## config.mk

```make
export PLATFORM = ihp-sg13g2
export DESIGN_NAME = led_pattern_seq
export DESIGN_NICKNAME = d
export VERILOG_FILES = /design/src/rtl/led_pattern_seq.sv
export SDC_FILE = /design/constraint.sdc
export NUM_CORES = 1
export LEC_CHECK = 0
export ABC_AREA = 1
export BUFFER_PORTS_ARGS = -buffer_cell sg13g2_buf_2
export CAP_MARGIN = 30
export CORE_ASPECT_RATIO = 0.8
export CORE_MARGIN = 24
export CORE_UTILIZATION = 30
export CTS_CLUSTER_DIAMETER = 40
export DETAILED_ROUTE_END_ITERATION = 10
export PLACE_DENSITY = 0.45
export SETUP_SLACK_MARGIN = 0.5
export SYNTH_ARGS = -nofsm -noshare
export SYNTH_HDL_FRONTEND = slang
export SYNTH_SLANG_ARGS = --single-unit
```

## constraint.sdc

```tcl
create_clock -name clk_i -period 1.5 [get_ports clk_i]
set_clock_uncertainty 0.05 [all_clocks]
set_input_delay 0.3 -clock clk_i [delete_from_list [all_inputs] [get_ports clk_i]]
set_output_delay 0.3 -clock clk_i [all_outputs]
set_load 0.02 [all_outputs]
```

## src/rtl/led_pattern_seq.sv

```systemverilog
// led_pattern_seq: steps an LED_W-bit pattern once per rising edge of the
// slow divider output. The pattern shape comes from mode_i (walk, bounce,
// count, fill), hold_i freezes it, and every mode change reloads the
// shape's start value so each pattern always begins from a legal state.
module led_pattern_seq #(
    parameter int LED_W = 8
) (
    input  logic             clk_i,
    input  logic             rst_i,
    input  logic             tick_i,
    input  logic [1:0]       mode_i,
    input  logic             hold_i,
    output logic [LED_W-1:0] led_o,
    output logic             step_o
);

    localparam logic [1:0] MODE_WALK   = 2'b00;
    localparam logic [1:0] MODE_BOUNCE = 2'b01;
    localparam logic [1:0] MODE_COUNT  = 2'b10;
    localparam logic [1:0] MODE_FILL   = 2'b11;

    localparam logic [LED_W-1:0] LED_ONE  = LED_W'(1);
    localparam logic [LED_W-1:0] LED_ZERO = '0;

    // Bounce travel direction; left means towards the MSB.
    typedef enum logic {
        DIR_LEFT  = 1'b0,
        DIR_RIGHT = 1'b1
    } dir_t;

    // Tick synchroniser / edge detector, mode tracker and pattern state.
    logic             tick_s1_q;
    logic             tick_s2_q;
    logic [1:0]       mode_q;
    logic [LED_W-1:0] led_q;
    logic [LED_W-1:0] led_d;
    dir_t             dir_q;
    dir_t             dir_d;
    logic             step_q;
    logic             step_d;

    logic             step_w;
    logic             mode_chg_w;

    // Value each pattern starts from when its mode is entered.
    function automatic logic [LED_W-1:0] start_value(input logic [1:0] mode);
        logic [LED_W-1:0] v;
        case (mode)
            MODE_WALK:   v = LED_ONE;
            MODE_BOUNCE: v = LED_ONE;
            default:     v = LED_ZERO;
        endcase
        return v;
    endfunction

    // Walk: single lit LED rotating towards the MSB, MSB wraps to LSB.
    function automatic logic [LED_W-1:0] next_walk(input logic [LED_W-1:0] cur);
        return {cur[LED_W-2:0], cur[LED_W-1]};
    endfunction

    // Bounce: a turn happens when the lit LED sits at the end it is moving to.
    function automatic logic bounce_turns(input logic [LED_W-1:0] cur, input dir_t dir);
        return (dir == DIR_LEFT) ? cur[LED_W-1] : cur[0];
    endfunction

    // Bounce: at an end the LED steps back inward, otherwise it keeps moving.
    function automatic logic [LED_W-1:0] next_bounce(input logic [LED_W-1:0] cur, input dir_t dir);
        logic [LED_W-1:0] v;
        if (dir == DIR_LEFT) begin
            v = cur[LED_W-1] ? (cur >> 1) : (cur << 1);
        end else begin
            v = cur[0] ? (cur << 1) : (cur >> 1);
        end
        return v;
    endfunction

    // Count: plain binary increment, wrapping naturally at all-ones.
    function automatic logic [LED_W-1:0] next_count(input logic [LED_W-1:0] cur);
        return cur + LED_ONE;
    endfunction

    // Fill: shift a one in from the LSB; a full bank empties on the next step.
    function automatic logic [LED_W-1:0] next_fill(input logic [LED_W-1:0] cur);
        return (&cur) ? LED_ZERO : {cur[LED_W-2:0], 1'b1};
    endfunction

    // A step is requested only on the first cycle the synchronised tick is high,
    // so a long tick high produces exactly one request.
    assign step_w     = tick_s1_q & ~tick_s2_q;
    assign mode_chg_w = (mode_i != mode_q);

    // State register: tick sync chain, mode tracker, pattern, direction, step pulse.
    always_ff @(posedge clk_i or posedge rst_i) begin
        if (rst_i) begin
            tick_s1_q <= 1'b0;
            tick_s2_q <= 1'b0;
            mode_q    <= MODE_WALK;
            led_q     <= LED_ONE;
            dir_q     <= DIR_LEFT;
            step_q    <= 1'b0;
        end else begin
            tick_s1_q <= tick_i;
            tick_s2_q <= tick_s1_q;
            mode_q    <= mode_i;
            led_q     <= led_d;
            dir_q     <= dir_d;
            step_q    <= step_d;
        end
    end

    // Next state: a mode change reload outranks a step; hold drops the request.
    always_comb begin
        led_d  = led_q;
        dir_d  = dir_q;
        step_d = 1'b0;
        if (mode_chg_w) begin
            led_d = start_value(mode_i);
            dir_d = DIR_LEFT;
        end else if (step_w && !hold_i) begin
            step_d = 1'b1;
            case (mode_q)
                MODE_WALK: begin
                    led_d = next_walk(led_q);
                end
                MODE_BOUNCE: begin
                    led_d = next_bounce(led_q, dir_q);
                    if (bounce_turns(led_q, dir_q)) begin
                        dir_d = (dir_q == DIR_LEFT) ? DIR_RIGHT : DIR_LEFT;
                    end
                end
                MODE_COUNT: begin
                    led_d = next_count(led_q);
                end
                MODE_FILL: begin
                    led_d = next_fill(led_q);
                end
                default: begin
                    led_d = led_q;
                end
            endcase
        end
    end

    // Outputs come straight from registers so the LED pins never glitch.
    always_comb begin
        led_o  = led_q;
        step_o = step_q;
    end

endmodule
```

==> out/results.ini, run 1 <==
[status]
status = completed

[synthesis]
syn_area_um2 = 1566
ys_warn_count = 1
ys_seq_elements = 14
syn_inst = 118
synth_nets = 124
ys_seq_area_share_pct = 43.81
syn_avg_cell_area_um2 = 13.27
synth.distinct_cells = 18

[placed_design]
dp.cells = 135
gp_congestion = 0.4446
dp_hpwl_um = 2442
portBuffers = 14

[critical_path]
r2r_cells = 11
worstSetupEndpointType = register
critPathKind = reg -> reg
cp.arrival_ns = 1.26
regToRegSetupSlack_ns = 0.26
cp-start-kind = register
cp_max_fo = 2
required_ns = 1.52

[grt]
overflow = 0
grt_max_degree = 9
grt_pass1_wl_um = 5601
grt_pass1_vias = 901
grt_antenna_before_repair = 0
grt_usage_pct = 3.525

[clock_network]
cts_buffers = 3
htreeDepth = 1
holdBufCountCts = 0
cts_tree = built
path_clk_slew_ns = 0.05
clock_path_buffers = 2
cts_sinks = 14
ctsRootBufferMaster = buf_4
insertion_delay_ns = 0.18

[drt]
drtAntennaViolNets = 0
drt-pass1-iter-count = 4
drt-initial-drc-count = 86
route.metal3.wl_um = 1606
wl_metal4_um = 57
drc_errors = 0
viasPerCell = 5.526
wirelength_um = 3449
drt-metal2-wl_um = 1785
drt-wirelength-per-cell_um = 22.40
num_vias = 851

[timing]
rsz0062_at_grt = true
slew_headroom_pct = 91.03
tightest_slew_ns = 0.2250
hold_viol = 0
drv_slew = 0
fin_crit_ns = 1.236
setup_viol = 0
drv_fanout = 0
max_freq_mhz = 809.3
min_period_over_period_pct = 82.38
tns_ns = 0

[pwr]
cellPowerDensity_nw_per_um2 = 396.7
p_sw_mw = 0.1435
power_frac_clock_pct = 21.2
power_frac_comb_pct = 12.4
power_mw = 0.7810
leakage_nw = 184.7
p_seq_share_pct = 66.4
ir_drop_mv = 2.431
switching_share_pct = 18.37
p_int_mw = 0.6374

[hold_path]
hold_depth = 1
hold_path_class = in -> reg

[floorplan]
rows = 16
ios = 15
die_area_um2 = 14500
die_height_um = 112.6
start_util_pct = 32.11
fp.coreArea_um2 = 4877
die_w_um = 128.8
taps = 0

[finish]
drive_above_1_share_pct = 29.87
area_growth_pct = 25.72
fin_nets = 161
layout.cells.non_filler = 154
antenna_cells = 0

[job]
drv_cap = 0

==> flip-flops by register name (all words and copies together) (netlist names) <==
register / cells
tick_s1_q: 1
led_o: 8
dir_q: 1
mode_q: 2
tick_s2_q: 1
step_o: 1
==> final timing paths <==
kind                                         to                 start
max                        led_o[7]$_DFFE_PP0P_  led_o[0]$_DFFE_PP1P_
min                         tick_s1_q$_DFF_PP0_                tick_i
max reg2reg                led_o[7]$_DFFE_PP0P_  led_o[0]$_DFFE_PP1P_
min reg2reg                 tick_s2_q$_DFF_PP0_   tick_s1_q$_DFF_PP0_
max in group asynchronous  led_o[3]$_DFFE_PP0P_                 rst_i
min in group asynchronous   mode_q[0]$_DFF_PP0_                 rst_i
==> synthesized netlist by cell type, drive strengths merged <==
master	count	share of area, %
nand2b	1	0.58
xnor2	4	3.7
o21ai	9	5.2
a21oi	7	4.1
nand3	4	2.3
a22oi	5	3.5
and2	4	2.3
dfrbpq	14	44
nand4	1	0.70
nand2	40	20
nor4	1	0.70
inv	13	5.3
nor2	13	6.3
nor3	2	1.6
==> power groups by stage <==
stage          Clock (mW)  Combinational, mW  Sequential, mW
5_1_grt             0.187              0.107           0.518
3_3_place_gp            0             0.0662           0.527
4_1_cts             0.174             0.0818           0.518
2_1_floorplan           0             0.0406           0.527
3_5_place_dp            0             0.0659           0.528
6_report            0.165             0.0972           0.518
==> metrics by stage <==
| stage | util [%] | area, um2 | setup slack [ns] | hold slack [ns] |
|---|---|---|---|---|
| 2_1_floorplan | - | 1571 | 0.3227 | 0.1419 |
| 3_3_place_gp | 35.31 | 1722 | 0.1893 | 0.1440 |
| 3_5_place_dp | 35.31 | 1722 | 0.1472 | 0.1494 |
| 4_1_cts | 39.25 | 1914 | 0.3153 | 0.1451 |
| 5_1_grt | 40.36 | 1969 | 0.1758 | 0.1370 |
| 6_report | 40.36 | 1969 | 0.2643 | 0.1542 |
==> timing repair <==
item	in CTS	in global routing
gates resized for setup	10	9
setup endpoints to repair	9	13
pin swaps	2	0
setup buffers	13	2
==> critical path, stage by stage, from the launching register on <==
cell      delay, ns
dfrbpq_2       0.22
inv_8          0.03
nand3_1        0.11
nor3_2         0.12
nand4_1        0.17
buf_1          0.11
buf_1          0.07
and2_1         0.07
o21ai_1        0.04
nand2_1        0.08
nand2_2        0.04
nand2_2        0.04
==> cell type report <==
cell class / instances / area, um2
fill: 347 / 2908
clock buffer: 4 / 50.80
multi-input combinational: 91 / 834.6
sequential: 14 / 693.1
timing repair buffer: 32 / 303.0
inverter: 13 / 87.09
==> placed cells by master (no fill, tap or decap) <==
cell       n
nor3_2     1
a22oi_1    5
nand3_1    4
nor2_1    10
inv_2      2
nor3_1     1
xnor2_1    4
and2_2     1
and2_1     3
nand2_1   32
buf_4      4
dfrbpq_1  10
o21ai_1    9
nand4_1    1
a21oi_2    2
nor4_2     1
buf_2     17
a21oi_1    5
inv_8      1
inv_1     10
buf_1     13
dfrbpq_2   4
nor2_2     3
nand2_2    8
nand2b_1   1
buf_8      2
==> kinds of logic (layout without fill, tap and decap cells) <==
group | after synthesis | in the layout | share of synthesized area (%)
AOI/OAI and AO/OA | 21 | 21 | 12.74
buffers and inverters | 13 | 49 | 5.331
DFF | 14 | 14 | 43.81
xor gates and xnor gates | 4 | 4 | 3.708
and+or+nand+nor | 66 | 66 | 34.42
==> layer usage <==
metal,vias up,share of wire [%],global-route usage (%)
Metal1,465,-,-
Metal2,372,52,7.935
Metal3,14,47,6.318
Metal4,0,1.7,0
Metal5,-,0,0
Note: power is estimated with default switching activity, not from simulation.
==> run 2, diff against run 1 <==
- clock period: 1.5 -> 1.3 ns (I/O delays scaled with it)
==> out/results.ini, run 2 (synthesis results as in run 1) <==
[clock_network]
cts_sinks = 14  ; unchanged
clock_path_buffers = 2  ; unchanged
cts_tree = built  ; unchanged
insertion_delay_ns = 0.18  ; about the same
ctsRootBufferMaster = buf_4  ; unchanged
holdBufCountCts = 0  ; unchanged
path_clk_slew_ns = 0.05  ; about the same
cts_buffers = 3  ; unchanged
htreeDepth = 1  ; unchanged

[timing]
max_freq_mhz = 817.0  ; was 809.3 MHz
rsz0062_at_grt = true  ; unchanged
min_period_over_period_pct = 94.15  ; was 82.38%
drv_fanout = 0  ; unchanged
slew_headroom_pct = 89.84  ; was 91.03%
hold_viol = 0  ; unchanged
fin_crit_ns = 1.224  ; was 1.236 ns
setup_viol = 0  ; unchanged
tightest_slew_ns = 0.2548  ; was 0.2250 ns
drv_slew = 0  ; unchanged

[status]
status = completed  ; unchanged

[drt]
drtAntennaViolNets = 0  ; unchanged
drt-wirelength-per-cell_um = 20.82  ; was 22.40 um
drc_errors = 0  ; unchanged
viasPerCell = 5.488  ; was 5.526
wl_metal4_um = 78  ; was 57 um
drt-metal2-wl_um = 1772  ; was 1785 um
num_vias = 933  ; was 851
drt-initial-drc-count = 35  ; was 86
route.metal3.wl_um = 1689  ; was 1606 um
drt-pass1-iter-count = 4  ; unchanged
wirelength_um = 3540  ; was 3449 um

[critical_path]
critPathKind = reg -> reg  ; unchanged
cp_max_fo = 3  ; was 2
cp.arrival_ns = 1.25  ; was 1.26 ns
required_ns = 1.32  ; was 1.52 ns
cp-start-kind = register  ; unchanged
worstSetupEndpointType = register  ; unchanged

[placed_design]
portBuffers = 14  ; unchanged
dp_hpwl_um = 2598  ; was 2442 um
gp_congestion = 0.4480  ; was 0.4446
placed_area_um2 = 1798  ; was 1722 um2

[pwr]
power_frac_comb_pct = 16.8  ; was 12.4%
leakage_nw = 176.1  ; was 184.7 nW
p_int_mw = 0.7771  ; was 0.6374 mW
ir_drop_mv = 3.468  ; was 2.431 mV
cellPowerDensity_nw_per_um2 = 405.3  ; was 396.7 nW/um2
power_frac_clock_pct = 20.3  ; was 21.2%
p_sw_mw = 0.1765  ; was 0.1435 mW
p_seq_share_pct = 62.9  ; was 66.4%
switching_share_pct = 18.50  ; was 18.37%
power_mw = 0.9538  ; was 0.7810 mW

[finish]
fin_nets = 177  ; was 161
antenna_cells = 0  ; unchanged
mostFrequentLayoutCell = nand2_1  ; unchanged
largest_reg_flops = 8  ; unchanged
final_area_um2 = 2353  ; was 1969 um2
area_growth_pct = 50.29  ; was 25.72%
drive_above_1_share_pct = 32.35  ; was 29.87%
utilization_pct = 48.25  ; was 40.36%
final_cell_mix = nand2_1 (30), buf_1 (23), buf_8 (15)  ; was nand2_1 (32), buf_2 (17), buf_1 (13)

[grt]
overflow = 0  ; unchanged
grt_pass1_vias = 949  ; was 901
grt_antenna_before_repair = 0  ; unchanged
grt_max_degree = 9  ; unchanged
grt_usage_pct = 3.553  ; was 3.525%
grt_pass1_wl_um = 5724  ; was 5601 um

[floorplan]
die_height_um = 112.6  ; unchanged
ios = 15  ; unchanged
rows = 16  ; unchanged
die_area_um2 = 14500  ; unchanged
taps = 0  ; unchanged
fp.coreArea_um2 = 4877  ; unchanged
start_util_pct = 32.11  ; unchanged
die_w_um = 128.8  ; unchanged

[job]
drv_cap = 0  ; unchanged

[hold_path]
hold_path_class = in -> reg  ; unchanged

[run 2: changes by cell type in the layout (fill, tap and decap cells not counted), sizes merged]
cell	change
buf	+16
[run 2: critical path, stage by stage (launching register included)]
cell and delay [ns]:
dfrbpq_2 0.22, inv_8 0.03, nand3_1 0.12, nor3_2 0.11, nand4_1 0.16, nand2_2 0.07
buf_2 0.09, buf_1 0.07, a21oi_2 0.05, o21ai_1 0.09, nand2_1 0.05
[run 2: per-stage QoR]
step	setup slack (ns)	TNS (ns)	std cells	hold WS, ns
floorplan	0.1229	0	118	0.1419
global placement	0.07549	0	142	0.1493
detailed placement	-0.005695	-0.01081	142	0.1519
CTS	0.09040	0	157	0.1032
global route	-0.08114	-0.2371	170	0.09909
finish	0.07601	0	170	0.1121
[run 2: power groups by stage]
stage               Combinational [mW]  Sequential, mW  Clock [mW]
detailed placement              0.0814           0.608           0
global placement                0.0807           0.608           0
finish                           0.160           0.600       0.193
floorplan                       0.0486           0.608           0
global route                     0.175           0.600       0.215
CTS                              0.101           0.598       0.201
[run 2: worst paths after layout]
| path | start | end | slack [ns] | cells after the start |
|---|---|---|---|---|
| setup / recovery | led_o[0]$_DFFE_PP1P_ | led_o[1]$_DFFE_PP0P_ | 0.08 | 10 |
| hold / removal | tick_i | tick_s1_q$_DFF_PP0_ | 0.11 | 1 |
| setup reg to reg | led_o[0]$_DFFE_PP1P_ | led_o[1]$_DFFE_PP0P_ | 0.08 | 10 |
| hold reg to reg | tick_s1_q$_DFF_PP0_ | tick_s2_q$_DFF_PP0_ | 0.16 | 0 |
| max in group asynchronous | rst_i | led_o[4]$_DFFE_PP0P_ | 0.64 | 3 |
| min in group asynchronous | rst_i | led_o[0]$_DFFE_PP1P_ | 0.44 | 2 |
[run 2: layout make-up]
cell class	count	area, um2
sequential	14	702.2
clock buffer	4	50.80
timing repair buffer	48	691.3
inverter	13	85.28
fill	296	2524
multi-input combinational	91	823.7
[run 2: routing by layer]
| metal | track usage (%) | vias to the layer above | part of all wire (%) |
|---|---|---|---|
| Metal5 | 0 | - | 0 |
| Metal4 | 0 | 0 | 2.2 |
| Metal1 | - | 497 | - |
| Metal3 | 6.343 | 16 | 48 |
| Metal2 | 8.032 | 420 | 50 |
[run 2: repair_timing]
item / CTS / global route
setup endpoints to repair: 18 / 18
pin swaps: 6 / 7
setup buffers: 11 / 13
gates resized for setup: 18 / 21
==> run 3, diff against run 2 <==
==> constraint.sdc (replaced) <==
create_clock -name clk_i -period 1.3 [get_ports clk_i]
set_clock_uncertainty 0.05 [all_clocks]
set_input_delay 0.195 -clock clk_i [delete_from_list [all_inputs] [get_ports clk_i]]
set_output_delay 0.195 -clock clk_i [all_outputs]
set_load 0.02 [all_outputs]
==> out/results.ini, run 3 (synthesis results as in run 1) <==
[status]
status = completed  ; unchanged

[critical_path]
required_ns = 1.32  ; about the same
r2r_cells = 12  ; was 10
cp-start-kind = register  ; unchanged
endpoint = led_o[6]$_DFFE_PP0P_  ; was led_o[1]$_DFFE_PP0P_
r2r_start = led_o[0]$_DFFE_PP1P_  ; unchanged
r2r_end = led_o[6]$_DFFE_PP0P_  ; was led_o[1]$_DFFE_PP0P_
cp.arrival_ns = 1.24  ; was 1.25 ns
worstSetupEndpointType = register  ; unchanged
critPathKind = reg -> reg  ; unchanged
crit_start = led_o[0]$_DFFE_PP1P_  ; unchanged
regToRegSetupSlack_ns = 0.08  ; about the same
cp_max_fo = 3  ; unchanged

[drt]
wirelength_um = 3533  ; was 3540 um
wl_metal4_um = 135  ; was 78 um
drtAntennaViolNets = 0  ; unchanged
drc_errors = 0  ; unchanged
route.metal3.wl_um = 1600  ; was 1689 um
viasPerCell = 5.402  ; was 5.488
drt-initial-drc-count = 98  ; was 35
top_layer = Metal5  ; was Metal4
drt-wirelength-per-cell_um = 20.91  ; was 20.82 um
drt-pass1-iter-count = 5  ; was 4
drt-metal2-wl_um = 1793  ; was 1772 um
num_vias = 913  ; was 933

[clock_network]
clock_path_buffers = 2  ; unchanged
insertion_delay_ns = 0.18  ; about the same
path_clk_slew_ns = 0.05  ; about the same
cts_sinks = 14  ; unchanged
holdBufCountCts = 0  ; unchanged
htreeDepth = 1  ; unchanged
cts_tree = built  ; unchanged
ctsRootBufferMaster = buf_4  ; unchanged
cts_buffers = 3  ; unchanged

[pwr]
cellPowerDensity_nw_per_um2 = 380.9  ; was 405.3 nW/um2
ir_drop_mv = 2.289  ; was 3.468 mV
leakage_nw = 177.0  ; was 176.1 nW

[timing]
min_period_over_period_pct = 93.89  ; was 94.15%
hold_ws_ns = 0.04952  ; was 0.1121 ns
rsz0062_at_grt = true  ; unchanged
tightest_slew_ns = 0.1933  ; was 0.2548 ns
drv_slew = 0  ; unchanged
max_freq_mhz = 819.3  ; was 817.0 MHz
fin_crit_ns = 1.221  ; was 1.224 ns
setup_viol = 0  ; unchanged
drv_fanout = 0  ; unchanged
slew_headroom_pct = 92.29  ; was 89.84%
hold_viol = 0  ; unchanged

[grt]
grt_pass1_vias = 894  ; was 949
grt_pass1_wl_um = 5486  ; was 5724 um
overflow = 0  ; unchanged
grt_usage_pct = 3.454  ; was 3.553%
grt_max_degree = 9  ; unchanged
grt_antenna_before_repair = 0  ; unchanged

[floorplan]
start_util_pct = 32.11  ; unchanged
rows = 16  ; unchanged
fp.coreArea_um2 = 4877  ; unchanged
taps = 0  ; unchanged
die_height_um = 112.6  ; unchanged
die_area_um2 = 14500  ; unchanged
ios = 15  ; unchanged
die_w_um = 128.8  ; unchanged

[placed_design]
placed_area_um2 = 1784  ; was 1798 um2
portBuffers = 14  ; unchanged
dp_hpwl_um = 2480  ; was 2598 um
gp_congestion = 0.4445  ; was 0.4480
dp.cells = 143  ; was 142

[finish]
layout.cells.non_filler = 169  ; was 170
antenna_cells = 0  ; unchanged
drive_above_1_share_pct = 36.09  ; was 32.35%
ff_latch_area_um2 = 704.0  ; was 702.2 um2
fin_nets = 176  ; was 177
area_growth_pct = 49.25  ; was 50.29%
final_area_um2 = 2337  ; was 2353 um2
largest_reg_flops = 8  ; unchanged
mostFrequentLayoutCell = nand2_1  ; unchanged
multiInputGateArea_um2 = 854.6  ; was 823.7 um2
final_cell_mix = nand2_1 (24), buf_1 (23), nand2_2 (16)  ; was nand2_1 (30), buf_1 (23), buf_8 (15)
fillCellCount = 299  ; was 296

[hold_path]
worstHoldStart = tick_i  ; unchanged
hold_path_class = in -> reg  ; unchanged

[job]
drv_cap = 0  ; unchanged

==> run 3: cell count changes in the layout (fill, tap and decap cells not counted), moves of 2 or more <==
cell     before  now
buf_16        2    4
buf_2         8   12
buf_8        15    7
nand2_1      30   24
nand2_2      10   16
==> run 3: worst min path at each step <==
stage / to / slack (ns) / cells past startpoint
global route: tick_s1_q$_DFF_PP0_ / 0.04 / 1
CTS: tick_s1_q$_DFF_PP0_ / 0.04 / 1
detailed placement: tick_s2_q$_DFF_PP0_ / 0.15 / 0
global placement: tick_s2_q$_DFF_PP0_ / 0.14 / 0
finish: tick_s1_q$_DFF_PP0_ / 0.05 / 1
floorplan: tick_s2_q$_DFF_PP0_ / 0.14 / 0
==> run 3: report_power, final <==
group          internal, mW  total (mW)  switching (mW)
sequential            0.592       0.600         0.00799
combinational        0.0386      0.0981          0.0595
clock                0.0941       0.192          0.0977
==> run 3: area by class of cell <==
class | instances | share of cell area (%)
Clock buffer | 4 | 2.174
Inverter | 13 | 3.571
Multi-Input combinational cell | 91 | 36.57
Sequential cell | 14 | 30.12
Timing Repair Buffer | 47 | 27.56
==> run 3: what timing repair did <==
action	CTS	global route
endpoints found under the setup margin	18	18
pin swaps	6	6
gates resized for setup	28	14
setup buffers	14	8
==> run 3: worst max-delay path: stages (launching register included) <==
cell      delay, ns
dfrbpq_2       0.22
inv_8          0.03
nand3_1        0.06
buf_4          0.09
nor3_2         0.09
nand4_1        0.15
nand2_2        0.06
buf_2          0.09
nand3_1        0.10
nand2_1        0.07
nand2_2        0.05
nand2_2        0.03
nand2_1        0.04
==> run 3: per-stage QoR <==
| stage | setup slack [ns] | util (%) | setup TNS, ns | total power, mW |
|---|---|---|---|---|
| final | 0.07947 | 47.92 | 0 | 0.8901 |
| after global routing | -0.02349 | 47.92 | -0.04474 | 0.9250 |
| after CTS | 0.05697 | 43.60 | 0 | 0.8930 |
| after detailed placement | -0.01411 | 36.57 | -0.04572 | 0.6858 |
| after global placement | 0.05907 | 36.57 | 0 | 0.6858 |
| after floorplan | 0.1227 | - | 0 | 0.6551 |
==> run 3: layer usage <==
metal / GRT usage (%) / vias to the layer above
Metal5: 0 / -
Metal3: 5.915 / 29
Metal2: 8.129 / 386
Metal4: 0 / 2
Metal1: - / 496
